This design was run with modified .lib files in place of the original ASAP7 PDK's. Gate delays, capacitances and power were changed (see the excerpt below), so these are not the results of the original ASAP7. The PDK's .lef, .gds and wire RC files are unchanged.

### src/rtl/dither_pkg.sv
// Shared definitions for the dither scheduler: FSM states, generator constants
// and the amplitude-to-sample mapping.
package dither_pkg;

  typedef enum logic [1:0] {
    ST_IDLE   = 2'd0,
    ST_WARMUP = 2'd1,
    ST_RUN    = 2'd2
  } state_t;

  localparam int LFSR_W = 19;
  // x^19 + x^18 + x^17 + x^14 + 1, taps on bits 18, 17, 16 and 13
  localparam logic [LFSR_W-1:0] LFSR_TAPS = 19'h72000;
  localparam logic [LFSR_W-1:0] LFSR_SEED = 19'h00001;

  localparam logic [1:0] AMP_MUTE    = 2'd0;
  localparam logic [1:0] AMP_ONE     = 2'd1;
  localparam logic [1:0] AMP_TWO     = 2'd2;
  localparam logic [1:0] AMP_TWO_ALT = 2'd3;

  function automatic logic [2:0] dither_value(input logic [1:0] amp, input logic neg);
    logic [2:0] v;
    case (amp)
      AMP_MUTE:             v = 3'b000;
      AMP_ONE:              v = neg ? 3'b111 : 3'b001;
      AMP_TWO, AMP_TWO_ALT: v = neg ? 3'b110 : 3'b010;
      default:              v = 3'b000;
    endcase
    return v;
  endfunction

endpackage

### src/rtl/dither_lfsr.sv
// 19-bit maximal-length Fibonacci LFSR; bit_out is the MSB of the current state
// and the register advances by one position on each cycle with step high.
module dither_lfsr
  import dither_pkg::*;
(
  input  logic clk,
  input  logic rstn,
  input  logic step,
  output logic bit_out
);

  logic [LFSR_W-1:0] state_q;

  // Shift left, parity of the tapped bits feeds bit 0
  always_ff @(posedge clk or negedge rstn) begin
    if (!rstn) begin
      state_q <= LFSR_SEED;
    end else if (step) begin
      state_q <= {state_q[LFSR_W-2:0], ^(state_q & LFSR_TAPS)};
    end else begin
      state_q <= state_q;
    end
  end

  assign bit_out = state_q[LFSR_W-1];

endmodule

### src/rtl/dither_sched.sv
// Dither scheduler: warm-up/run FSM plus a round-robin arbiter that hands out one
// signed dither sample per grant, drawn from the shared LFSR.
module dither_sched
  import dither_pkg::*;
#(
  parameter int NCH  = 4,
  parameter int WARM = 32
) (
  input  logic           clk,
  input  logic           rstn,
  input  logic           cfg_en,
  input  logic [1:0]     cfg_amp,
  input  logic [NCH-1:0] req,
  output logic [NCH-1:0] grant,
  output logic [2:0]     dither,
  output logic           dither_vld,
  output logic           busy
);

  state_t     state_q, state_d;
  logic [7:0] wcnt_q, wcnt_d;
  logic [2:0] ptr_q;
  logic [7:0] pend8;
  logic [7:0] gnt8;
  logic [3:0] cand_raw;
  logic [3:0] cand;
  logic [2:0] gnt_idx;
  logic       gnt_hit;
  logic       issue;
  logic       step;
  logic       lfsr_bit;

  // Next-state and warm-up counter
  always_comb begin
    state_d = state_q;
    wcnt_d  = wcnt_q;
    case (state_q)
      ST_IDLE: begin
        wcnt_d = 8'd0;
        if (cfg_en) state_d = ST_WARMUP;
        else        state_d = ST_IDLE;
      end
      ST_WARMUP: begin
        if (!cfg_en) begin
          state_d = ST_IDLE;
          wcnt_d  = 8'd0;
        end else if (wcnt_q == 8'(WARM - 1)) begin
          state_d = ST_RUN;
          wcnt_d  = 8'd0;
        end else begin
          state_d = ST_WARMUP;
          wcnt_d  = wcnt_q + 8'd1;
        end
      end
      ST_RUN: begin
        if (!cfg_en) state_d = ST_IDLE;
        else         state_d = ST_RUN;
      end
      default: begin
        state_d = ST_IDLE;
        wcnt_d  = 8'd0;
      end
    endcase
  end

  // Round-robin search from ptr_q; the channel granted last cycle is masked so a
  // requester that has not yet dropped req cannot be served twice for one request.
  always_comb begin
    pend8          = 8'd0;
    pend8[NCH-1:0] = req & ~grant;
    gnt_hit        = 1'b0;
    gnt_idx        = 3'd0;
    cand_raw       = 4'd0;
    cand           = 4'd0;
    for (int i = 0; i < NCH; i++) begin
      cand_raw = {1'b0, ptr_q} + 4'(i);
      cand     = (cand_raw >= 4'(NCH)) ? (cand_raw - 4'(NCH)) : cand_raw;
      if (!gnt_hit && pend8[cand[2:0]]) begin
        gnt_hit = 1'b1;
        gnt_idx = cand[2:0];
      end else begin
        gnt_hit = gnt_hit;
        gnt_idx = gnt_idx;
      end
    end
    gnt8 = 8'd1 << gnt_idx;
  end

  assign issue = (state_q == ST_RUN) && cfg_en && gnt_hit;
  assign step  = (state_q == ST_WARMUP) || issue;

  dither_lfsr u_lfsr (
    .clk     (clk),
    .rstn    (rstn),
    .step    (step),
    .bit_out (lfsr_bit)
  );

  // State, pointer and registered outputs
  always_ff @(posedge clk or negedge rstn) begin
    if (!rstn) begin
      state_q    <= ST_IDLE;
      wcnt_q     <= 8'd0;
      ptr_q      <= 3'd0;
      grant      <= '0;
      dither     <= 3'd0;
      dither_vld <= 1'b0;
      busy       <= 1'b0;
    end else begin
      state_q <= state_d;
      wcnt_q  <= wcnt_d;
      busy    <= (state_d != ST_IDLE);
      if (issue) begin
        grant      <= gnt8[NCH-1:0];
        dither     <= dither_value(cfg_amp, lfsr_bit);
        dither_vld <= 1'b1;
        ptr_q      <= (gnt_idx == 3'(NCH - 1)) ? 3'd0 : (gnt_idx + 3'd1);
      end else begin
        grant      <= '0;
        dither     <= 3'd0;
        dither_vld <= 1'b0;
        ptr_q      <= ptr_q;
      end
    end
  end

endmodule

### config.mk
export PLATFORM = asap7
export DESIGN_NAME = dither_sched
export DESIGN_NICKNAME = d
export VERILOG_FILES = /design/src/rtl/dither_pkg.sv /design/src/rtl/dither_lfsr.sv /design/src/rtl/dither_sched.sv
export SDC_FILE = /design/constraint.sdc
export NUM_CORES = 1
export LEC_CHECK = 0
export BC_NLDM_LIB_FILES = /design/modified/asap7sc7p5t_AO_RVT_FF_nldm_211120.lib /design/modified/asap7sc7p5t_INVBUF_RVT_FF_nldm_220122.lib /design/modified/asap7sc7p5t_OA_RVT_FF_nldm_211120.lib /design/modified/asap7sc7p5t_SIMPLE_RVT_FF_nldm_211120.lib /design/modified/asap7sc7p5t_SEQ_RVT_FF_nldm_220123.lib
export BUFFER_PORTS_ARGS = -buffer_cell BUFx2_ASAP7_75t_R
export CAP_MARGIN = 20
export CORE_MARGIN = 1
export CORE_UTILIZATION = 32
export CORNER = BC
export CTS_CLUSTER_DIAMETER = 8
export DETAILED_ROUTE_END_ITERATION = 16
export SLEW_MARGIN = 20
export SYNTH_ARGS = -nofsm -noshare
export SYNTH_HDL_FRONTEND = slang
export SYNTH_SLANG_ARGS = --single-unit
### constraint.sdc
# times in ps, capacitances in fF
create_clock -name clk -period 170 [get_ports clk]
set_input_delay 25.5 -clock clk [delete_from_list [all_inputs] [get_ports clk]]
set_output_delay 25.5 -clock clk [all_outputs]
set_load 1 [all_outputs]
### asap7_excerpts/config.mk
# From asap7/config.mk (excerpt)
# A value set with ?= is a default, which the design's own settings replace.
export DONT_USE_CELLS          = *x1p*_ASAP7* *xp*_ASAP7*
export DONT_USE_CELLS          += SDF* ICG*
export PLACE_DENSITY ?= 0.60
export MIN_ROUTING_LAYER       ?= M2
export MIN_CLK_ROUTING_LAYER   ?= M4
export MAX_ROUTING_LAYER       ?= M7
### asap7_excerpts/tech.lef
# From asap7/lef/asap7_tech_1x_201209.lef (excerpt)
LAYER M1
  TYPE ROUTING ;
  DIRECTION VERTICAL ;
  PITCH 0.036 ;
  WIDTH 0.018 ;
END M1
LAYER M2
  TYPE ROUTING ;
  DIRECTION HORIZONTAL ;
  WIDTH 0.018 ;
  PITCH 0.045 0.036 ;
END M2
LAYER M3
  TYPE ROUTING ;
  DIRECTION VERTICAL ;
  PITCH 0.036 ;
  WIDTH 0.018 ;
END M3
LAYER M4
  TYPE ROUTING ;
  DIRECTION HORIZONTAL ;
  PITCH 0.048 ;
  WIDTH 0.024 ;
END M4
LAYER M5
  TYPE ROUTING ;
  DIRECTION VERTICAL ;
  PITCH 0.048 ;
  WIDTH 0.024 ;
END M5
LAYER M6
  TYPE ROUTING ;
  DIRECTION HORIZONTAL ;
  PITCH 0.064 ;
  WIDTH 0.032 ;
END M6
LAYER M7
  TYPE ROUTING ;
  DIRECTION VERTICAL ;
  PITCH 0.064 ;
  WIDTH 0.032 ;
  TYPE ROUTING ;
  DIRECTION VERTICAL ;
END M7
# From asap7/lef/asap7sc7p5t_28_R_1x_220121a.lef (excerpt)
SITE asap7sc7p5t
  CLASS CORE ;
  SIZE 0.054 BY 0.270 ;
END asap7sc7p5t
### asap7_excerpts/setRC.tcl
# From asap7/setRC.tcl (excerpt)
# kohm/um and fF/um, for estimates until the routed wires are extracted.
set_layer_rc -layer M2 -resistance 4.62311E-02 -capacitance 1.84542E-01
set_layer_rc -layer M3 -resistance 3.63251E-02 -capacitance 1.53955E-01
set_layer_rc -layer M4 -resistance 2.03083E-02 -capacitance 1.89434E-01
set_layer_rc -layer M5 -resistance 1.93005E-02 -capacitance 1.71593E-01
set_layer_rc -layer M6 -resistance 1.18619E-02 -capacitance 1.76146E-01
set_layer_rc -layer M7 -resistance 1.25311E-02 -capacitance 1.47030E-01
set_wire_rc -signal -resistance 3.23151E-02 -capacitance 1.73323E-01
set_wire_rc -clock -resistance 5.13971E-02 -capacitance 1.44549E-01
### asap7_excerpts/modified/cells.lib
/* modified .lib: these are not the original PDK's values */
/* Excerpt of the modified library that the flow read. Cells: for some kinds of gate, the type with
   the most instances after synthesis (run 1). It also covers part of the worst setup path after
   layout (run 1). Some of that path's arcs have their delay table, with only the index points near
   the path's slews and loads. Of an arc's conditions, only those that set its delay on the path are
   kept. The other tables are samples, cut to their first index points. All files have the units and
   conditions of the first. Other cells, attributes and tables are omitted. */
/* /design/modified/asap7sc7p5t_AO_RVT_FF_nldm_211120.lib (modified) */
library (asap7sc7p5t_AO_RVT_FF_nldm_211120) {
  delay_model : table_lookup;
  capacitive_load_unit (1,ff);
  leakage_power_unit : "1pW";
  time_unit : "1ps";
  voltage_unit : "1V";
  input_threshold_pct_fall : 50;
  input_threshold_pct_rise : 50;
  nom_voltage : 0.77;
  output_threshold_pct_fall : 50;
  output_threshold_pct_rise : 50;
  slew_lower_threshold_pct_fall : 10;
  slew_lower_threshold_pct_rise : 10;
  slew_upper_threshold_pct_fall : 90;
  slew_upper_threshold_pct_rise : 90;
  lu_table_template (delay_template_7x7_x1) {
    variable_1 : input_net_transition;
    variable_2 : total_output_net_capacitance;
  }
  power_lut_template (power_template_7x7_x1) {
    variable_1 : input_transition_time;
    variable_2 : total_output_net_capacitance;
  }
  cell (AO21x2_ASAP7_75t_R) {
    area : 0.10206;
    pin (Y) {
      direction : output;
      function : "(A1 * A2) + (B)";
      timing () {
        related_pin : "A1";
        timing_sense : positive_unate;
        timing_type : combinational;
        cell_fall (delay_template_7x7_x1) {
          index_1 ("10, 20");
          index_2 ("2.88, 5.76");
          values ( \
            "20.0729, 23.9531", \
            "23.0262, 26.8907" \
          );
        }
      }
    }
    pin (A1) {
      direction : input;
      capacitance : 0.638224;
      rise_capacitance : 0.638224;
      fall_capacitance : 0.631294;
    }
    pin (A2) {
      direction : input;
      capacitance : 0.654625;
      rise_capacitance : 0.654546;
      fall_capacitance : 0.654625;
    }
    pin (B) {
      direction : input;
      capacitance : 0.654885;
      rise_capacitance : 0.647474;
      fall_capacitance : 0.654885;
    }
  }
  cell (AOI21x1_ASAP7_75t_R) {
    area : 0.11664;
    leakage_power () {
      value : 75.1371;
    }
    pin (Y) {
      direction : output;
      function : "(!A1 * !B) + (!A2 * !B)";
      internal_power () {
        related_pin : "B";
        when : "(!A1 * !A2)";
        rise_power (power_template_7x7_x1) {
          index_1 ("5, 10, 20");
          index_2 ("0.36, 0.72");
          values ( \
            "0.367024, 0.372428", \
            "0.360847, 0.363845", \
            "0.365644, 0.366717" \
          );
        }
      }
    }
    pin (A1) {
      direction : input;
      capacitance : 1.27698;
      rise_capacitance : 1.25998;
      fall_capacitance : 1.27698;
    }
    pin (A2) {
      direction : input;
      capacitance : 1.12246;
      rise_capacitance : 1.12151;
      fall_capacitance : 1.12246;
    }
    pin (B) {
      direction : input;
      capacitance : 1.27887;
      rise_capacitance : 1.27887;
      fall_capacitance : 1.2763;
    }
  }
}
/* /design/modified/asap7sc7p5t_INVBUF_RVT_FF_nldm_220122.lib (modified) */
library (asap7sc7p5t_INVBUF_RVT_FF_nldm_211120) {
  lu_table_template (delay_template_7x7_x1) {
    variable_1 : input_net_transition;
    variable_2 : total_output_net_capacitance;
  }
  cell (BUFx2_ASAP7_75t_R) {
    area : 0.0729;
    leakage_power () {
      value : 90.4577;
    }
    pin (Y) {
      direction : output;
      function : "A";
    }
    pin (A) {
      direction : input;
      capacitance : 0.473174;
      rise_capacitance : 0.473174;
      fall_capacitance : 0.472899;
    }
  }
  cell (BUFx4f_ASAP7_75t_R) {
    area : 0.11664;
    pin (Y) {
      direction : output;
      function : "A";
      timing () {
        related_pin : "A";
        timing_sense : positive_unate;
        timing_type : combinational;
        cell_fall (delay_template_7x7_x1) {
          index_1 ("5, 10, 20");
          index_2 ("2.88, 5.76");
          values ( \
            "12.3063, 14.406", \
            "13.9251, 16.0299", \
            "16.8632, 18.9258" \
          );
        }
      }
    }
    pin (A) {
      direction : input;
      capacitance : 0.893759;
      rise_capacitance : 0.893759;
      fall_capacitance : 0.8933;
    }
  }
  cell (INVx1_ASAP7_75t_R) {
    area : 0.04374;
    leakage_power () {
      value : 43.3795;
    }
    pin (Y) {
      direction : output;
      function : "!A";
      timing () {
        related_pin : "A";
        timing_sense : negative_unate;
        timing_type : combinational;
        cell_rise (delay_template_7x7_x1) {
          index_1 ("5, 10, 20");
          index_2 ("0.72, 1.44");
          values ( \
            "6.28063, 8.66876", \
            "8.06795, 10.7023", \
            "10.5973, 14.0966" \
          );
        }
      }
    }
    pin (A) {
      direction : input;
      capacitance : 0.540136;
      rise_capacitance : 0.540106;
      fall_capacitance : 0.540136;
    }
  }
}
/* /design/modified/asap7sc7p5t_OA_RVT_FF_nldm_211120.lib (modified) */
library (asap7sc7p5t_OA_RVT_FF_nldm_211120) {
  lu_table_template (delay_template_7x7_x1) {
    variable_1 : input_net_transition;
    variable_2 : total_output_net_capacitance;
  }
  cell (OA21x2_ASAP7_75t_R) {
    area : 0.10206;
    leakage_power () {
      value : 151.543;
    }
    pin (Y) {
      direction : output;
      function : "(A1 * B) + (A2 * B)";
      timing () {
        related_pin : "B";
        timing_sense : positive_unate;
        timing_type : combinational;
        when : "(A1 * !A2)";
        cell_rise (delay_template_7x7_x1) {
          index_1 ("5, 10, 20");
          index_2 ("1.44, 2.88");
          values ( \
            "14.5985, 16.8943", \
            "15.4248, 17.7192", \
            "17.0384, 19.3296" \
          );
        }
      }
    }
    pin (A1) {
      direction : input;
      capacitance : 0.507053;
      rise_capacitance : 0.500298;
      fall_capacitance : 0.507053;
    }
    pin (A2) {
      direction : input;
      capacitance : 0.531762;
      rise_capacitance : 0.531762;
      fall_capacitance : 0.531705;
    }
    pin (B) {
      direction : input;
      capacitance : 0.521783;
      rise_capacitance : 0.521783;
      fall_capacitance : 0.515987;
    }
  }
}
/* /design/modified/asap7sc7p5t_SIMPLE_RVT_FF_nldm_211120.lib (modified) */
library (asap7sc7p5t_SIMPLE_RVT_FF_nldm_250407) {
  lu_table_template (delay_template_7x7) {
    variable_1 : input_net_transition;
    variable_2 : total_output_net_capacitance;
  }
  power_lut_template (power_template_7x7) {
    variable_1 : input_transition_time;
    variable_2 : total_output_net_capacitance;
  }
  cell (AND2x2_ASAP7_75t_R) {
    area : 0.08748;
    cell_leakage_power : 126.118;
    leakage_power () {
      value : 126.118;
    }
    pin (Y) {
      direction : output;
      function : "(A * B)";
      internal_power () {
        related_pin : "B";
        rise_power (power_template_7x7) {
          index_1 ("5, 10");
          index_2 ("1.44, 2.88, 5.76");
          values ( \
            "0.461979, 0.477406, 0.492255", \
            "0.454994, 0.468478, 0.48483" \
          );
        }
      }
    }
    pin (A) {
      direction : input;
      capacitance : 0.486353;
      rise_capacitance : 0.486353;
      fall_capacitance : 0.476643;
    }
    pin (B) {
      direction : input;
      capacitance : 0.496229;
      rise_capacitance : 0.49548;
      fall_capacitance : 0.496229;
    }
  }
  cell (AND2x4_ASAP7_75t_R) {
    area : 0.1458;
    pin (Y) {
      direction : output;
      function : "(A * B)";
      timing () {
        related_pin : "B";
        timing_sense : positive_unate;
        timing_type : combinational;
        cell_fall (delay_template_7x7) {
          index_1 ("20, 40, 80");
          index_2 ("2.88, 5.76");
          values ( \
            "14.7301, 16.5258", \
            "18.5057, 20.3994", \
            "23.8347, 25.8751" \
          );
        }
      }
    }
    pin (A) {
      direction : input;
      capacitance : 0.970329;
      rise_capacitance : 0.970329;
      fall_capacitance : 0.950885;
    }
    pin (B) {
      direction : input;
      capacitance : 0.935078;
      rise_capacitance : 0.933418;
      fall_capacitance : 0.935078;
    }
  }
  cell (NAND2x1_ASAP7_75t_R) {
    area : 0.08748;
    cell_leakage_power : 60.6089;
    leakage_power () {
      value : 60.6089;
    }
    pin (Y) {
      direction : output;
      function : "(!A) + (!B)";
      timing () {
        related_pin : "B";
        timing_sense : negative_unate;
        timing_type : combinational;
        cell_rise (delay_template_7x7) {
          index_1 ("5, 10, 20");
          index_2 ("0.72, 1.44");
          values ( \
            "6.72798, 8.97706", \
            "8.42818, 10.7097", \
            "10.8499, 13.8672" \
          );
        }
      }
    }
    pin (A) {
      direction : input;
      capacitance : 0.949502;
      rise_capacitance : 0.949502;
      fall_capacitance : 0.919873;
    }
    pin (B) {
      direction : input;
      capacitance : 0.950884;
      rise_capacitance : 0.949467;
      fall_capacitance : 0.950884;
    }
  }
  cell (NOR2x1_ASAP7_75t_R) {
    area : 0.08748;
    cell_leakage_power : 67.8919;
    leakage_power () {
      value : 67.8919;
    }
    pin (Y) {
      direction : output;
      function : "(!A * !B)";
      timing () {
        related_pin : "A";
        timing_sense : negative_unate;
        timing_type : combinational;
        cell_rise (delay_template_7x7) {
          index_1 ("5, 10, 20");
          index_2 ("0.72, 1.44, 2.88");
          values ( \
            "8.44325, 10.794, 15.3917", \
            "9.95984, 12.3856, 17.0063", \
            "11.9137, 14.8059, 19.9403" \
          );
        }
      }
    }
    pin (A) {
      direction : input;
      capacitance : 0.947813;
      rise_capacitance : 0.915893;
      fall_capacitance : 0.947813;
    }
    pin (B) {
      direction : input;
      capacitance : 0.960645;
      rise_capacitance : 0.960645;
      fall_capacitance : 0.95894;
    }
  }
  cell (OR3x1_ASAP7_75t_R) {
    area : 0.08748;
    cell_leakage_power : 89.5522;
    leakage_power () {
      value : 89.5522;
    }
    pin (Y) {
      direction : output;
      function : "(A) + (B) + (C)";
    }
    pin (A) {
      direction : input;
      capacitance : 0.53603;
      rise_capacitance : 0.53603;
      fall_capacitance : 0.535023;
    }
    pin (B) {
      direction : input;
      capacitance : 0.502813;
      rise_capacitance : 0.493197;
      fall_capacitance : 0.502813;
    }
    pin (C) {
      direction : input;
      capacitance : 0.52994;
      rise_capacitance : 0.519194;
      fall_capacitance : 0.52994;
    }
  }
  cell (OR4x2_ASAP7_75t_R) {
    area : 0.11664;
    pin (Y) {
      direction : output;
      function : "(A) + (B) + (C) + (D)";
      timing () {
        related_pin : "D";
        timing_sense : positive_unate;
        timing_type : combinational;
        cell_fall (delay_template_7x7) {
          index_1 ("5, 10");
          index_2 ("1.44, 2.88, 5.76");
          values ( \
            "26.8636, 29.6506, 34.1085", \
            "27.5498, 30.3358, 34.79" \
          );
        }
      }
    }
    pin (A) {
      direction : input;
      capacitance : 0.538701;
      rise_capacitance : 0.538701;
      fall_capacitance : 0.53776;
    }
    pin (B) {
      direction : input;
      capacitance : 0.503455;
      rise_capacitance : 0.493864;
      fall_capacitance : 0.503455;
    }
    pin (C) {
      direction : input;
      capacitance : 0.50158;
      rise_capacitance : 0.491579;
      fall_capacitance : 0.50158;
    }
    pin (D) {
      direction : input;
      capacitance : 0.516366;
      rise_capacitance : 0.505131;
      fall_capacitance : 0.516366;
    }
  }
  cell (TIEHIx1_ASAP7_75t_R) {
    area : 0.04374;
    cell_leakage_power : 1.3924;
    leakage_power () {
      value : 1.3924;
    }
    pin (H) {
      direction : output;
      function : "1";
    }
  }
  cell (XOR2x2_ASAP7_75t_R) {
    area : 0.16038;
    cell_leakage_power : 197.15;
    leakage_power () {
      value : 197.15;
    }
    pin (Y) {
      direction : output;
      function : "(A * !B) + (!A * B)";
      timing () {
        related_pin : "A";
        timing_sense : non_unate;
        timing_type : combinational;
        cell_rise (delay_template_7x7) {
          index_1 ("5, 10, 20");
          index_2 ("1.44, 2.88, 5.76");
          values ( \
            "23.2362, 25.8367, 30.2636", \
            "24.7122, 27.3169, 31.7429", \
            "27.2792, 29.886, 34.3148" \
          );
        }
      }
    }
    pin (A) {
      direction : input;
      capacitance : 0.906202;
      rise_capacitance : 0.836034;
      fall_capacitance : 0.906202;
    }
    pin (B) {
      direction : input;
      capacitance : 0.984383;
      rise_capacitance : 0.984383;
      fall_capacitance : 0.978432;
    }
  }
}
/* /design/modified/asap7sc7p5t_SEQ_RVT_FF_nldm_220123.lib (modified) */
library (asap7sc7p5t_SEQ_RVT_FF_nldm_220123) {
  lu_table_template (delay_template_7x7) {
    variable_1 : input_net_transition;
    variable_2 : total_output_net_capacitance;
  }
  power_lut_template (passive_power_template_7x1) {
    variable_1 : input_transition_time;
  }
  cell (DFFASRHQNx1_ASAP7_75t_R) {
    area : 0.37908;
    leakage_power () {
      value : 194.484;
    }
    pin (QN) {
      direction : output;
      function : "IQN";
      timing () {
        related_pin : "CLK";
        timing_sense : non_unate;
        timing_type : rising_edge;
        cell_fall (delay_template_7x7) {
          index_1 ("20, 40");
          index_2 ("1.44, 2.88");
          values ( \
            "55.5196, 63.3629", \
            "60.6617, 68.4935" \
          );
        }
      }
    }
    pin (CLK) {
      direction : input;
      capacitance : 0.452837;
      rise_capacitance : 0.452837;
      fall_capacitance : 0.452662;
      internal_power () {
        when : "(!D * !RESETN * !SETN * !QN)";
        rise_power (passive_power_template_7x1) {
          index_1 ("5, 10, 20");
          values ( \
            "0.30774, 0.303287, 0.298974" \
          );
        }
      }
    }
    pin (D) {
      direction : input;
      capacitance : 0.561086;
      rise_capacitance : 0.561086;
      fall_capacitance : 0.55846;
    }
    pin (RESETN) {
      direction : input;
      capacitance : 0.722618;
      rise_capacitance : 0.722618;
      fall_capacitance : 0.720273;
    }
    pin (SETN) {
      direction : input;
      capacitance : 1.04801;
      rise_capacitance : 1.0459;
      fall_capacitance : 1.04801;
    }
    ff (IQN,IQNN) {
      clear : "!SETN";
      clocked_on : "CLK";
      next_state : "!D";
      preset : "!RESETN";
    }
  }
}
The following results are with the modified .lib, not the original.
# Word level (Yosys, flattened, before mapping)
# Cells that the tools add are included.
# W data, S select, Z words.
dict set report word_totals {
  mem_bits_ro 0
  n_memories 0
  latch_bits 0
  wordCells 84
  mem_bits_rw 0
  inputBits 9
  ff_bits 41
  out_inout_bits 9
}
dict set report classes {
  n_bitwise 2
  addsub 9
  shifts 1
  muxes 35
  reduce_logical 14
  n_div 0
  magnitude_cmp 8
  eq_ne 7
  n_mul 0
}
# operator count
set ops {}
lappend ops {{$mux W3} 12}
lappend ops {{$reduce_xor A19 Y1} 1}
lappend ops {{$lt A3 B4 Y1 const B} 4}
lappend ops {{$mux W8} 2}
lappend ops {{$pmux W8 S2} 1}
lappend ops {{$bmux W1 S3} 4}
lappend ops {{$ge A4 B3 Y1 const B} 3}
lappend ops {{$sub A3 B3 Y3 const B} 4}
lappend ops {{$mux W1} 10}
lappend ops {{$pmux W3 S3} 1}
lappend ops {{$add A3 B2 Y4 const B} 2}
lappend ops {{$add A8 B1 Y8 const B} 1}
lappend ops {{$eq A8 B5 Y1 const B} 1}
lappend ops {{$eq A2 B2 Y1 const B} 3}
lappend ops {{$mux W2} 3}
lappend ops {{$pmux W2 S3} 1}
lappend ops {{$logic_and A1 B1 Y1} 5}
lappend ops {{$add A3 B1 Y4 const B} 1}
lappend ops {{$and A4 B4 Y4} 1}
lappend ops {{$eq A2 B1 Y1 const B} 2}
lappend ops {{$logic_not A2 Y1} 2}
lappend ops {{$mux W4} 1}
lappend ops {{$not A4 Y4} 1}
lappend ops {{$shl A1 B3 Y4 const A} 1}
lappend ops {{7 further kinds} 9}

# Depth between registers and ports, before layout
# Gate-level depths: netlist (run 1).
dict set report logic_depth {
  word_depth 16
  depth_mapped 7
  depth_no_buf 6
}

# Hierarchy
# Synthesis (run 1) repeated with hierarchy kept, for this count alone.
dict set report hier_totals {
  hier_cells 176
  area_unflattened_um2 28.139
}
# mod area_each_um2 instances cells_each
set by_module_without_submodules {}
lappend by_module_without_submodules {dither_sched 15.776 1 109}
lappend by_module_without_submodules {dither_lfsr 12.364 1 67}

# Worst setup path after synthesis (run 1)
# Ideal clock, no wire load.
dict set report synth_timing {
  path_type {reg2reg}
  startpoint {reg state_q[1]}
  endpoint {reg u_lfsr.state_q[17]}
  setup_slack_ps -25.9
  synth_period_minus_slack_ps 195.9
  t_required_ps 151.3
  stages_incl_launch_ff 8
  arrival_ps 177.2
  setup_ps 18.7
  cell_sequence {DFFASRHQNx1 -> INVx1 -> AND3x1 -> NAND2x2 -> INVx6 -> NOR2x2 -> BUFx12f -> AOI21x1}
}
dict set report synth_via {
  elab_chain_cells 4
  word_cells_on_any_way 5
  cone_classes {eq/ne (2); reduce/logical (3)}
}
# item line
set synth_rtl {}
lappend synth_rtl {{start: declaration} dither_sched.sv:20} ;# state_t state_q, state_d;
lappend synth_rtl {{start signal: assignment} dither_sched.sv:110} ;# state_q <= state_d;
lappend synth_rtl {{$eq A2 B2 Y1} dither_sched.sv:89} ;# assign issue = (state_q == ST_RUN) && cfg_en && gnt_hit;
lappend synth_rtl {{$logic_and A1 B1 Y1 (2 in a row)} dither_sched.sv:89}
lappend synth_rtl {{net issue} dither_sched.sv:29} ;# logic issue;
lappend synth_rtl {{$logic_or A1 B1 Y1} dither_sched.sv:90} ;# assign step = (state_q == ST_WARMUP) || issue;
lappend synth_rtl {{end signal: assignment} dither_lfsr.sv:19} ;# state_q <= {state_q[LFSR_W-2:0], ^(state_q & LFSR_TAPS)};
lappend synth_rtl {{end signal: assignment} dither_lfsr.sv:21} ;# state_q <= state_q;
lappend synth_rtl {{end: declaration} dither_lfsr.sv:12} ;# logic [LFSR_W-1:0] state_q;
# The timed path passes the listed nets, and every way through them passes these cells.
# A chain may end at the register's enable or synchronous reset.

# Final worst setup path (run 1)
dict set report layout_timing {
  startpoint {reg grant[2]}
  endpoint {reg u_lfsr.state_q[18]}
}
dict set report layout_via {
  elab_chain_cells 16
  word_cells_on_any_way 22
  cone_classes {mux (12); bitwise (2); reduce/logical (8)}
}
# item line
set layout_rtl {}
lappend layout_rtl {{start: declaration} dither_sched.sv:14} ;# output logic [NCH-1:0] grant,
lappend layout_rtl {{start signal: assignment} dither_sched.sv:114} ;# grant <= gnt8[NCH-1:0];
lappend layout_rtl {{$not A4 Y4 *} dither_sched.sv:70} ;# pend8[NCH-1:0] = req & ~grant;
lappend layout_rtl {{$and A4 B4 Y4 *} dither_sched.sv:70}
lappend layout_rtl {{$bmux W1 S3} dither_sched.sv:78} ;# if (!gnt_hit && pend8[cand[2:0]]) begin
lappend layout_rtl {{$mux W1 (not written as such)} dither_sched.sv:78}
lappend layout_rtl {{$mux W1} dither_sched.sv:78}
lappend layout_rtl {{$logic_not A1 Y1} dither_sched.sv:78}
lappend layout_rtl {{$logic_and A1 B1 Y1} dither_sched.sv:78}
lappend layout_rtl {{$mux W1} dither_sched.sv:78}
lappend layout_rtl {{$logic_not A1 Y1} dither_sched.sv:78}
lappend layout_rtl {{$logic_and A1 B1 Y1} dither_sched.sv:78}
lappend layout_rtl {{$mux W1} dither_sched.sv:78}
lappend layout_rtl {{$logic_not A1 Y1} dither_sched.sv:78}
lappend layout_rtl {{$logic_and A1 B1 Y1} dither_sched.sv:78}
lappend layout_rtl {{$mux W1 *} dither_sched.sv:78}
lappend layout_rtl {{$logic_and A1 B1 Y1 *} dither_sched.sv:89}
lappend layout_rtl {{$logic_or A1 B1 Y1 *} dither_sched.sv:90}
# Mark *: on every way between the ends. The rest lies on a longest branch, timed or not. The select of a mux whose other input is x is not followed.

# The excerpt's cells in the synthesized netlist (run 1)
# lib_cell count total_area_um2
set synth_cell_usage {}
lappend synth_cell_usage {DFFASRHQNx1 40 15.163}
lappend synth_cell_usage {AND2x2 25 2.187}
lappend synth_cell_usage {AOI21x1 18 2.100}
lappend synth_cell_usage {INVx1 18 0.787}
lappend synth_cell_usage {NAND2x1 6 0.525}
lappend synth_cell_usage {BUFx2 6 0.437}
lappend synth_cell_usage {XOR2x2 3 0.481}
lappend synth_cell_usage {OA21x2 3 0.306}
lappend synth_cell_usage {NOR2x1 3 0.262}
lappend synth_cell_usage {OR3x1 3 0.262}
lappend synth_cell_usage {AND2x4 2 0.292}
lappend synth_cell_usage {OR4x2 1 0.117}
lappend synth_cell_usage {TIEHIx1 1 0.044}
lappend synth_cell_usage {{other types (17)} 46 5.030}
lappend synth_cell_usage {{all cells} 175 27.994}

# Cell delays on the worst setup path of the routed design (run 1)
# Loads are pin plus wire capacitance. Wire resistance can move a delay away from a plain table lookup.
dict set report layout_launch {
  path_type {reg2reg}
  launch_clk_at_ps 35.1
}
# lib_cell arc edge_in_out wire_delay_in_ps in_slew_ps output_load_fF arc_delay_ps
set layout_path_arcs {}
lappend layout_path_arcs {DFFASRHQNx1 {CLK to QN} {rise to fall} 0.0 22.8 1.60 57.1}
lappend layout_path_arcs {AND2x4 {B to Y} {fall to fall} 0.1 24.8 1.25 14.6}
lappend layout_path_arcs {OR4x2 {D to Y} {fall to fall} 0.1 4.5 3.64 30.5}
lappend layout_path_arcs {AO21x2 {A1 to Y} {fall to fall} 0.4 15.9 3.66 22.7}
lappend layout_path_arcs {BUFx4f {A to Y} {fall to fall} 0.2 13.2 3.40 15.1}
lappend layout_path_arcs {NAND2x1 {B to Y} {fall to rise} 0.3 7.7 0.59 7.2}
lappend layout_path_arcs {OA21x2 {B to Y} {rise to rise} 0.0 17.1 0.66 15.3}
dict set report layout_capture {
  arrival_ps 199.0
  t_required_ps 190.3
  setup_slack_ps -8.7
}

The following results are with the modified .lib, not the original.
==> impl_metrics.py, run 1 <==
metrics = {
    "finish": {
        "area_growth_syn_to_layout_pct": 32.3,
        "final_nets": 276,
        "drive_above_1_share_pct": 40.8,
        "fin_util_pct": 43.4,
        "num_antenna_cells": 0,
    },
    "setup_path": {
        "cp_cell_sequence": "AND2x4 -> OR4x2 -> AO21x2 -> BUFx4f -> NAND2x1 -> OA21x2",
        "crit_path_end_kind": "register",
        "path_buf_inv": 1,
        "start_kind": "register",
        "cpPeakStageDelay_ps": 57,
        "critPathTopFamily": "flip-flops",
        "cp_max_fo": 4,
        "worstSetupPathType": "reg2reg",
        "crit_slowest_cell": "DFFASRHQNx1",
        "cp.depth": 6,
        "required_ps": 190,
        "reg2regPathDepth": 6,
        "cp.arrival_ps": 199,
    },
    "power": {
        "power_density_nw_per_um2": 16100,
        "power_uw": 597,
        "power.leakage_nw": 23.1,
        "max-vdd-ir-drop_mv": 3.76,
    },
    "logic_synthesis": {
        "synthTopCellsByArea": "DFFASRHQNx1 (54%), AND2x2 (7.8%), AOI21x1 (7.5%)",
        "synth_most_common_cell": "DFFASRHQNx1",
        "synth_top_area_share_pct": 54.2,
        "synth_seq_cells": 40,
        "ys_types": 30,
        "ys_seq_area_share_pct": 54.2,
        "syn_area_um2": 28.0,
        "async_reset_ff_share_pct": 100,
        "ys_top_cells_by_count": "DFFASRHQNx1 (40), AND2x2 (25), AOI21x1 (18), INVx1 (18), AND3x1 (15)",
        "syn_area_per_cell_um2": 0.160,
        "yosysWarnings": 1,
        "synth_top_area_cell": "DFFASRHQNx1",
        "synth_cells": 175,
        "ys.flop_type": "DFFASRHQNx1",
    },
    "grt": {
        "use_m2_pct": 10.2,
        "top_usage_layer": "M2",
        "globalRouteTotalUtil_pct": 4.65,
        "grt-ovfl-total": 0,
        "m4_usage_pct": 2.08,
        "first_global_vias": 1761,
        "grt_max_degree": 21,
        "grt_pass1_wl_um": 770,
        "m3_usage_pct": 9.40,
    },
    "clock_network": {
        "cts_tree": "built",
        "cts_sinks": 40,
        "cts_buffers": 5,
        "clkTransAtPathRegs_ps": 23,
        "cts_buffer_depth": 2,
        "htreeDepth": 2,
        "insertion_delay_ps": 36,
        "cts_root_buf": "BUFx2",
    },
    "detailed_routing": {
        "wl_per_cell_um": 1.34,
        "drtIter0Drc": 47,
        "finalWirelength_um": 449,
        "drtPass1Iterations": 2,
        "vias": 1804,
        "drc": 0,
        "antenna_left": 0,
        "viasPerCell": 5.39,
    },
    "job": {
        "cap_violations": 0,
    },
    "timing": {
        "hold_viol": 0,
        "slew_headroom_pct": 81.1,
        "setup_ws_ps": -8.71,
        "fmaxAchievable_ghz": 5.60,
        "finalMaxSlewViolations": 0,
        "clock_skew_ps": 2.87,
        "setup_violations": 23,
        "period_minus_slack_ps": 179,
        "finalCritPeriodShare_pct": 105,
        "rsz0062_at_grt": "true",
        "worst_pin_slew_ps": 60.5,
    },
    "floorplanning": {
        "ios": 18,
        "die_x_um": 11.4,
        "core_area_um2": 85.3,
        "rows": 34,
        "initial_core_util_pct": 32.8,
        "die_area_um2": 129,
        "dieHeight_um": 11.4,
    },
    "placed_design": {
        "dp_hpwl_um": 335,
        "place_congestion": 0.518,
        "io_buffer_count": 17,
    },
    "worst_hold_path": {
        "hold_class": "in2reg",
        "hold_depth": 2,
    },
    "run_status": {
        "status": "finished, violations left",
        "violations": "negative setup slack",
    },
}
area by class of cell:
cell class | instances | area, um^2
Tap cell | 68 | 1.98
Sequential cell | 40 | 15.2
Inverter | 19 | 0.919
Timing Repair Buffer | 53 | 4.68
Clock inverter | 1 | 0.0729
Fill cell | 443 | 48.2
Tie cell | 40 | 1.75
Clock buffer | 6 | 0.437
Multi-Input combinational cell | 108 | 12.0
worst register-to-register path: cells and delay by family (launching register included):
family / cells / stage delay (ps)
flip-flops: 1 / 57
buffers and inverters: 1 / 15
AO/OA/AOI/OAI: 2 / 39
AND/OR/NAND/NOR: 3 / 53
cells by family after synthesis:
kind of cell,after synthesis,synth area share (%)
simple gates,63,21.1
compound gates,40,16.0
flops,40,54.2
buf+inv,26,5.73
xor+xnor,5,2.86
other cells,1,0.156
power breakdown:
group | switching [mW] | internal [mW]
Clock | 0.102 | 0.0357
Sequential | 0.0322 | 0.290
Combinational | 0.0606 | 0.0764
per-layer routing:
layer | part of all wire, % | wire, um
M2 | 39 | 176
M3 | 49 | 221
M6 | 0 | 0
M7 | 0 | 0
M4 | 9.4 | 42
M5 | 1.6 | 7
final timing paths:
kind | from | to | slack (ps)
setup / recovery | grant[2] | u_lfsr.state_q[18] | -9
hold / removal | cfg_amp[1] | dither[2] | 4
setup reg to reg | grant[2] | u_lfsr.state_q[18] | -9
hold reg to reg | u_lfsr.state_q[12] | u_lfsr.state_q[12] | 46
max in group asynchronous | rstn | u_lfsr.state_q[2] | 107
min in group asynchronous | rstn | u_lfsr.state_q[5] | 8
stage by stage:
step                TNS (ps)  hold WS (ps)  worst slack [ps]  instances  cell area, um^2
finish                  -144          3.72             -8.71        335             37.0
detailed placement     -61.9          30.9             -5.56        315             35.0
floorplan               -178         -6.48             -14.6        214             30.4
global placement       -30.5          30.2             -4.59        315             35.0
CTS                     -141          3.37             -8.37        332             36.5
global route            -232          1.58             -11.8        335             37.0
what timing repair did:
action                     in CTS  in global routing
hold buffers                    6                  0
hold endpoints to repair       25                  0
resized for setup               3                  9
cloned                          0                  1
setup endpoints to repair      22                 26
pin swaps                       2                  9
setup buffers                   4                  2
registers in the layout, summed over array words and instances, names as in the netlist:
| name | cells |
|---|---|
| state_q | 2 |
| dither | 3 |
| dither_vld | 1 |
| u_lfsr.state_q | 19 |
| grant | 4 |
| busy | 1 |
| wcnt_q | 8 |
| ptr_q | 2 |
cell usage in the layout, fill, tap and decap left out, drive strengths merged:
master      n
INV        20
AO21       10
OR2         2
OA211       2
NAND2       7
AO221       3
XOR2        3
AO22        1
TIEHI      40
BUF        59
NOR3        1
AND3       15
OR3         3
AOI21      18
OA21        3
XNOR2       2
AOI22       1
OR5         1
NOR2        4
OAI21       2
AND2       27
DFFASRHQN  40
OR4         3
(Power assumes the default switching activity.)
==> run 2, diff against run 1 <==
--- a/config.mk
+++ b/config.mk
@@ -9,10 +9,12 @@
 export BUFFER_PORTS_ARGS = -buffer_cell BUFx2_ASAP7_75t_R
 export CAP_MARGIN = 20
 export CORE_MARGIN = 1
-export CORE_UTILIZATION = 32
+export CORE_UTILIZATION = 53
 export CORNER = BC
 export CTS_CLUSTER_DIAMETER = 8
 export DETAILED_ROUTE_END_ITERATION = 16
+export PLACE_DENSITY = 0.77
+export SKIP_CTS_REPAIR_TIMING = 1
 export SLEW_MARGIN = 20
 export SYNTH_ARGS = -nofsm -noshare
 export SYNTH_HDL_FRONTEND = slang
The following results are with the modified .lib, not the original.
==> impl_metrics.py, run 2 (synthesized netlist as in run 1, its figures left out) <==
metrics = {
    "detailed_routing": {
        "drtPass1Iterations": 3,
        "dr_wl_m4_um": 27,
        "drc": 0,
        "viasPerCell": 5.74,
        "antenna_left": 0,
        "finalWirelength_um": 406,
        "wl_per_cell_um": 1.32,
        "drtIter0Drc": 28,
        "vias": 1769,
        "wl_m3_um": 201,
        "wl_m2_um": 164,
    },
    "clock_network": {
        "htreeDepth": 2,
        "cts_tree": "built",
        "cts_buffer_depth": 2,
        "cts_sinks": 40,
        "insertion_delay_ps": 36,
        "cts_buffers": 5,
        "clkTransAtPathRegs_ps": 22,
        "cts_root_buf": "BUFx2",
    },
    "timing": {
        "rsz0062_at_grt": "true",
        "finalMaxSlewViolations": 0,
        "hold_viol": 0,
        "finalCritPeriodShare_pct": 105,
        "slew_headroom_pct": 71.9,
        "period_minus_slack_ps": 178,
        "fmaxAchievable_ghz": 5.61,
        "clock_skew_ps": 3.31,
        "setup_ws_ps": -8.14,
        "setup_violations": 20,
        "tns_ps": -120,
        "worst_pin_slew_ps": 89.9,
    },
    "grt": {
        "first_global_vias": 1556,
        "grt_pass1_wl_um": 685,
        "globalRouteTotalUtil_pct": 6.22,
        "grt-ovfl-total": 0,
        "grt_max_degree": 32,
    },
    "power": {
        "p_sw_uw": 190,
        "power_uw": 588,
        "power_density_nw_per_um2": 16600,
        "p_seq_share_pct": 54.7,
        "clkPwrFrac_pct": 23.0,
        "internal_power_uw": 398,
        "swShare_pct": 32.3,
        "power.leakage_nw": 21.6,
        "max-vdd-ir-drop_mv": 4.61,
        "comb_power_share_pct": 22.3,
    },
    "finish": {
        "fin_util_pct": 69.5,
        "largest_register": "u_lfsr.state_q",
        "drive_above_1_share_pct": 38.7,
        "fill_cells": 263,
        "final_nets": 265,
        "final_cell_mix": "DFFASRHQNx1 (40), TIEHIx1 (40), BUFx2 (27)",
        "num_antenna_cells": 0,
        "reg_top3": "u_lfsr.state_q x19, wcnt_q x8, grant x4",
        "fin_area_um2": 35.3,
        "largest_reg_flops": 19,
        "area_growth_syn_to_layout_pct": 26.2,
    },
    "setup_path": {
        "required_ps": 189,
        "cp.arrival_ps": 197,
        "start_kind": "register",
        "crit_path_end_kind": "register",
        "worstSetupPathType": "reg2reg",
        "cp_max_fo": 12,
    },
    "job": {
        "cap_violations": 0,
    },
    "placed_design": {
        "place_congestion": 0.549,
        "dpl_cell_area_um2": 34.3,
        "post-place-ws_ps": -4.44,
        "io_buffer_count": 17,
        "dp_hpwl_um": 316,
    },
    "floorplanning": {
        "dieHeight_um": 9.27,
        "core_area_um2": 50.8,
        "rows": 26,
        "die_area_um2": 85.9,
        "ios": 18,
        "initial_core_util_pct": 55.1,
        "die_x_um": 9.27,
    },
    "run_status": {
        "violations": "negative setup slack",
        "status": "finished, violations left",
    },
    "worst_hold_path": {
        "hold_class": "in2reg",
    },
}
[run 2: area by class of cell]
cell class              count  area, um^2  area share, %
flip-flops and latches     40        15.2           42.9
clock inverters             1      0.0729          0.206
repair buffers             42        3.60           10.2
inverters                  19       0.933           2.64
well taps                  52        1.52           4.29
multi-input cells         108        11.9           33.6
tie cells                  40        1.75           4.95
clock buffers               6       0.437           1.24
[run 2: final timing paths]
path / from / end / slack (ps) / depth (start not counted)
min in group asynchronous: rstn / u_lfsr.state_q[12] / 3 / 2
max: grant[1] / u_lfsr.state_q[15] / -8 / 6
min: cfg_amp[0] / dither[0] / 3 / 3
max reg2reg: grant[1] / u_lfsr.state_q[15] / -8 / 6
min reg2reg: u_lfsr.state_q[10] / u_lfsr.state_q[10] / 46 / 1
max in group asynchronous: rstn / u_lfsr.state_q[6] / 105 / 3
[run 2: stage by stage]
step,instances,hold WS [ps]
2_1_floorplan,214,-6.48
3_3_place_gp,297,33.1
3_5_place_dp,297,33.5
4_1_cts,304,-8.61
5_1_grt,308,1.62
6_report,308,2.77
[run 2: metal layers]
| metal | vias to the layer above | track usage (%) | share of wire, % |
|---|---|---|---|
| M1 | 696 | - | - |
| M5 | 0 | 2.27 | 3.2 |
| M2 | 980 | 13.9 | 40 |
| M3 | 80 | 12.2 | 50 |
| M6 | 0 | 0 | 0 |
| M4 | 13 | 2.17 | 6.7 |
| M7 | - | 0 | 0 |
[run 2: critical path, cell delays in order (launching register included)]
cell and delay, ps:
DFFASRHQNx1 58, AND2x4 16, OR4x2 30, AO21x2 20
BUFx6f 15, AND2x2 13, AOI21x1 7
[run 2: power by group through the flow]
stage | Combinational (mW) | Sequential [mW] | Clock (mW)
after floorplan | 0.111 | 0.325 | 0
after detailed placement | 0.129 | 0.329 | 0
after CTS | 0.129 | 0.322 | 0.139
after global routing | 0.138 | 0.324 | 0.148
after global placement | 0.127 | 0.329 | 0
final | 0.131 | 0.321 | 0.135
==> run 3, diff against run 2 <==
--- a/config.mk
+++ b/config.mk
@@ -14,6 +14,7 @@
 export CTS_CLUSTER_DIAMETER = 8
 export DETAILED_ROUTE_END_ITERATION = 16
 export PLACE_DENSITY = 0.77
+export REMOVE_ABC_BUFFERS = 1
 export SKIP_CTS_REPAIR_TIMING = 1
 export SLEW_MARGIN = 20
 export SYNTH_ARGS = -nofsm -noshare
The following results are with the modified .lib, not the original.
==> impl_metrics.py, run 3 (synthesized netlist as in run 1, its figures left out) <==
metrics = {
    "setup_path": {
        "crit_slowest_cell": "DFFASRHQNx1",
        "worstSetupPathType": "reg2reg",
        "crit_path_end_kind": "register",
        "cp_cell_sequence": "AND2x2 -> OR4x2 -> AO21x2 -> BUFx6f -> NAND2x2 -> OA21x2",
        "required_ps": 193,
        "cp.arrival_ps": 203,
        "cpPeakStageDelay_ps": 59,
        "start_kind": "register",
        "critPathTopFamily": "flip-flops",
        "path_buf_inv": 1,
        "cp_max_fo": 5,
    },
    "finish": {
        "final_nets": 276,
        "largest_register": "u_lfsr.state_q",
        "fill_cells": 245,
        "reg_top3": "u_lfsr.state_q x19, wcnt_q x8, grant x4",
        "num_antenna_cells": 0,
        "area_growth_syn_to_layout_pct": 31.5,
        "drive_above_1_share_pct": 41.8,
        "largest_reg_flops": 19,
        "fin_area_um2": 36.8,
        "final_cell_mix": "DFFASRHQNx1 (40), TIEHIx1 (40), BUFx2 (30)",
    },
    "worst_hold_path": {
        "hold_class": "in2reg",
    },
    "timing": {
        "fmaxAchievable_ghz": 5.56,
        "clock_skew_ps": 3.24,
        "finalMaxSlewViolations": 0,
        "worst_pin_slew_ps": 84.2,
        "slew_headroom_pct": 73.7,
        "finalCritPeriodShare_pct": 106,
        "hold_viol": 0,
        "setup_ws_ps": -9.78,
        "period_minus_slack_ps": 180,
        "rsz0062_at_grt": "true",
        "setup_violations": 23,
    },
    "power": {
        "clkPwrFrac_pct": 31.7,
        "power_density_nw_per_um2": 18100,
        "power.leakage_nw": 22.8,
        "p_seq_share_pct": 48.2,
        "comb_power_share_pct": 20.1,
        "swShare_pct": 31.9,
        "internal_power_uw": 453,
        "max-vdd-ir-drop_mv": 4.14,
        "p_sw_uw": 213,
    },
    "grt": {
        "grt-ovfl-total": 0,
        "grt_max_degree": 31,
        "grt_pass1_wl_um": 706,
        "globalRouteTotalUtil_pct": 6.16,
        "first_global_vias": 1628,
    },
    "placed_design": {
        "post-place-ws_ps": -4.02,
        "io_buffer_count": 17,
        "dp_hpwl_um": 296,
        "dpl_cell_area_um2": 34.0,
        "place_congestion": 0.547,
    },
    "detailed_routing": {
        "drtIter0Drc": 29,
        "antenna_left": 0,
        "drc": 0,
        "finalWirelength_um": 432,
        "wl_per_cell_um": 1.35,
        "viasPerCell": 5.75,
        "vias": 1840,
        "drtPass1Iterations": 3,
    },
    "clock_network": {
        "insertion_delay_ps": 36,
        "cts_root_buf": "BUFx2",
        "cts_buffer_depth": 2,
        "htreeDepth": 2,
        "cts_buffers": 5,
        "cts_sinks": 40,
        "cts_tree": "built",
        "clkTransAtPathRegs_ps": 26,
    },
    "floorplanning": {
        "initial_core_util_pct": 55.1,
        "die_area_um2": 85.9,
        "core_area_um2": 50.8,
        "rows": 26,
        "ios": 18,
        "die_x_um": 9.27,
        "dieHeight_um": 9.27,
    },
    "job": {
        "cap_violations": 0,
    },
    "run_status": {
        "violations": "negative setup slack",
        "status": "finished, violations left",
    },
}
## run 3: cell count changes in the layout (fill, tap and decap cells not counted), sizes merged
| cell | delta |
|---|---|
| CKINVDC | +1 |
| BUF | +11 |
## run 3: metrics by stage
stage | hold WS (ps) | instances | utilization (%) | TNS [ps] | power [mW]
floorplan | -6.48 | 207 | - | -479 | 0.423
global placement | 33.6 | 300 | 67.0 | -34.0 | 0.448
detailed placement | 33.7 | 300 | 67.0 | -45.1 | 0.450
CTS | -10.3 | 308 | 69.4 | -124 | 0.656
global route | 5.91 | 320 | 72.5 | -243 | 0.688
finish | 6.30 | 320 | 72.5 | -157 | 0.666
## run 3: metal layers
metal	global-route usage [%]	routed length, um	up-vias
M5	1.63	8	0
M6	0	0	0
M1	-	-	719
M7	0	0	-
M2	14.3	176	1041
M4	1.89	26	11
M3	12.3	222	69
## run 3: layout make-up
| type | count | area, um^2 | area share [%] |
|---|---|---|---|
| Sequential cell | 40 | 15.2 | 41.2 |
| Multi-Input combinational cell | 108 | 11.7 | 31.7 |
| Timing Repair Buffer | 53 | 4.56 | 12.4 |
| Tie cell | 40 | 1.75 | 4.75 |
| Tap cell | 52 | 1.52 | 4.12 |
| Inverter | 19 | 0.933 | 2.53 |
| Clock buffer | 6 | 0.802 | 2.18 |
| Clock inverter | 2 | 0.408 | 1.11 |
## run 3: final timing paths
kind | slack [ps] | to | cells after the start | start
max | -10 | u_lfsr.state_q[18] | 6 | grant[0]
min | 6 | busy | 3 | cfg_en
max reg2reg | -10 | u_lfsr.state_q[18] | 6 | grant[0]
min reg2reg | 46 | u_lfsr.state_q[6] | 1 | u_lfsr.state_q[6]
max in group asynchronous | 102 | ptr_q[1] | 4 | rstn
min in group asynchronous | 11 | grant[2] | 3 | rstn
## run 3: worst min-delay path: cells and delay by family
family | cells | cell delay, ps
AOI/OAI and AO/OA | 1 | 11
buffers and inverters | 2 | 24
## run 3: power groups by stage
stage / logic, mW / registers [mW] / clock network (mW)
6_report: 0.134 / 0.321 / 0.211
5_1_grt: 0.141 / 0.324 / 0.223
4_1_cts: 0.124 / 0.319 / 0.214
3_5_place_dp: 0.123 / 0.326 / 0
3_3_place_gp: 0.122 / 0.326 / 0
2_1_floorplan: 0.0999 / 0.323 / 0
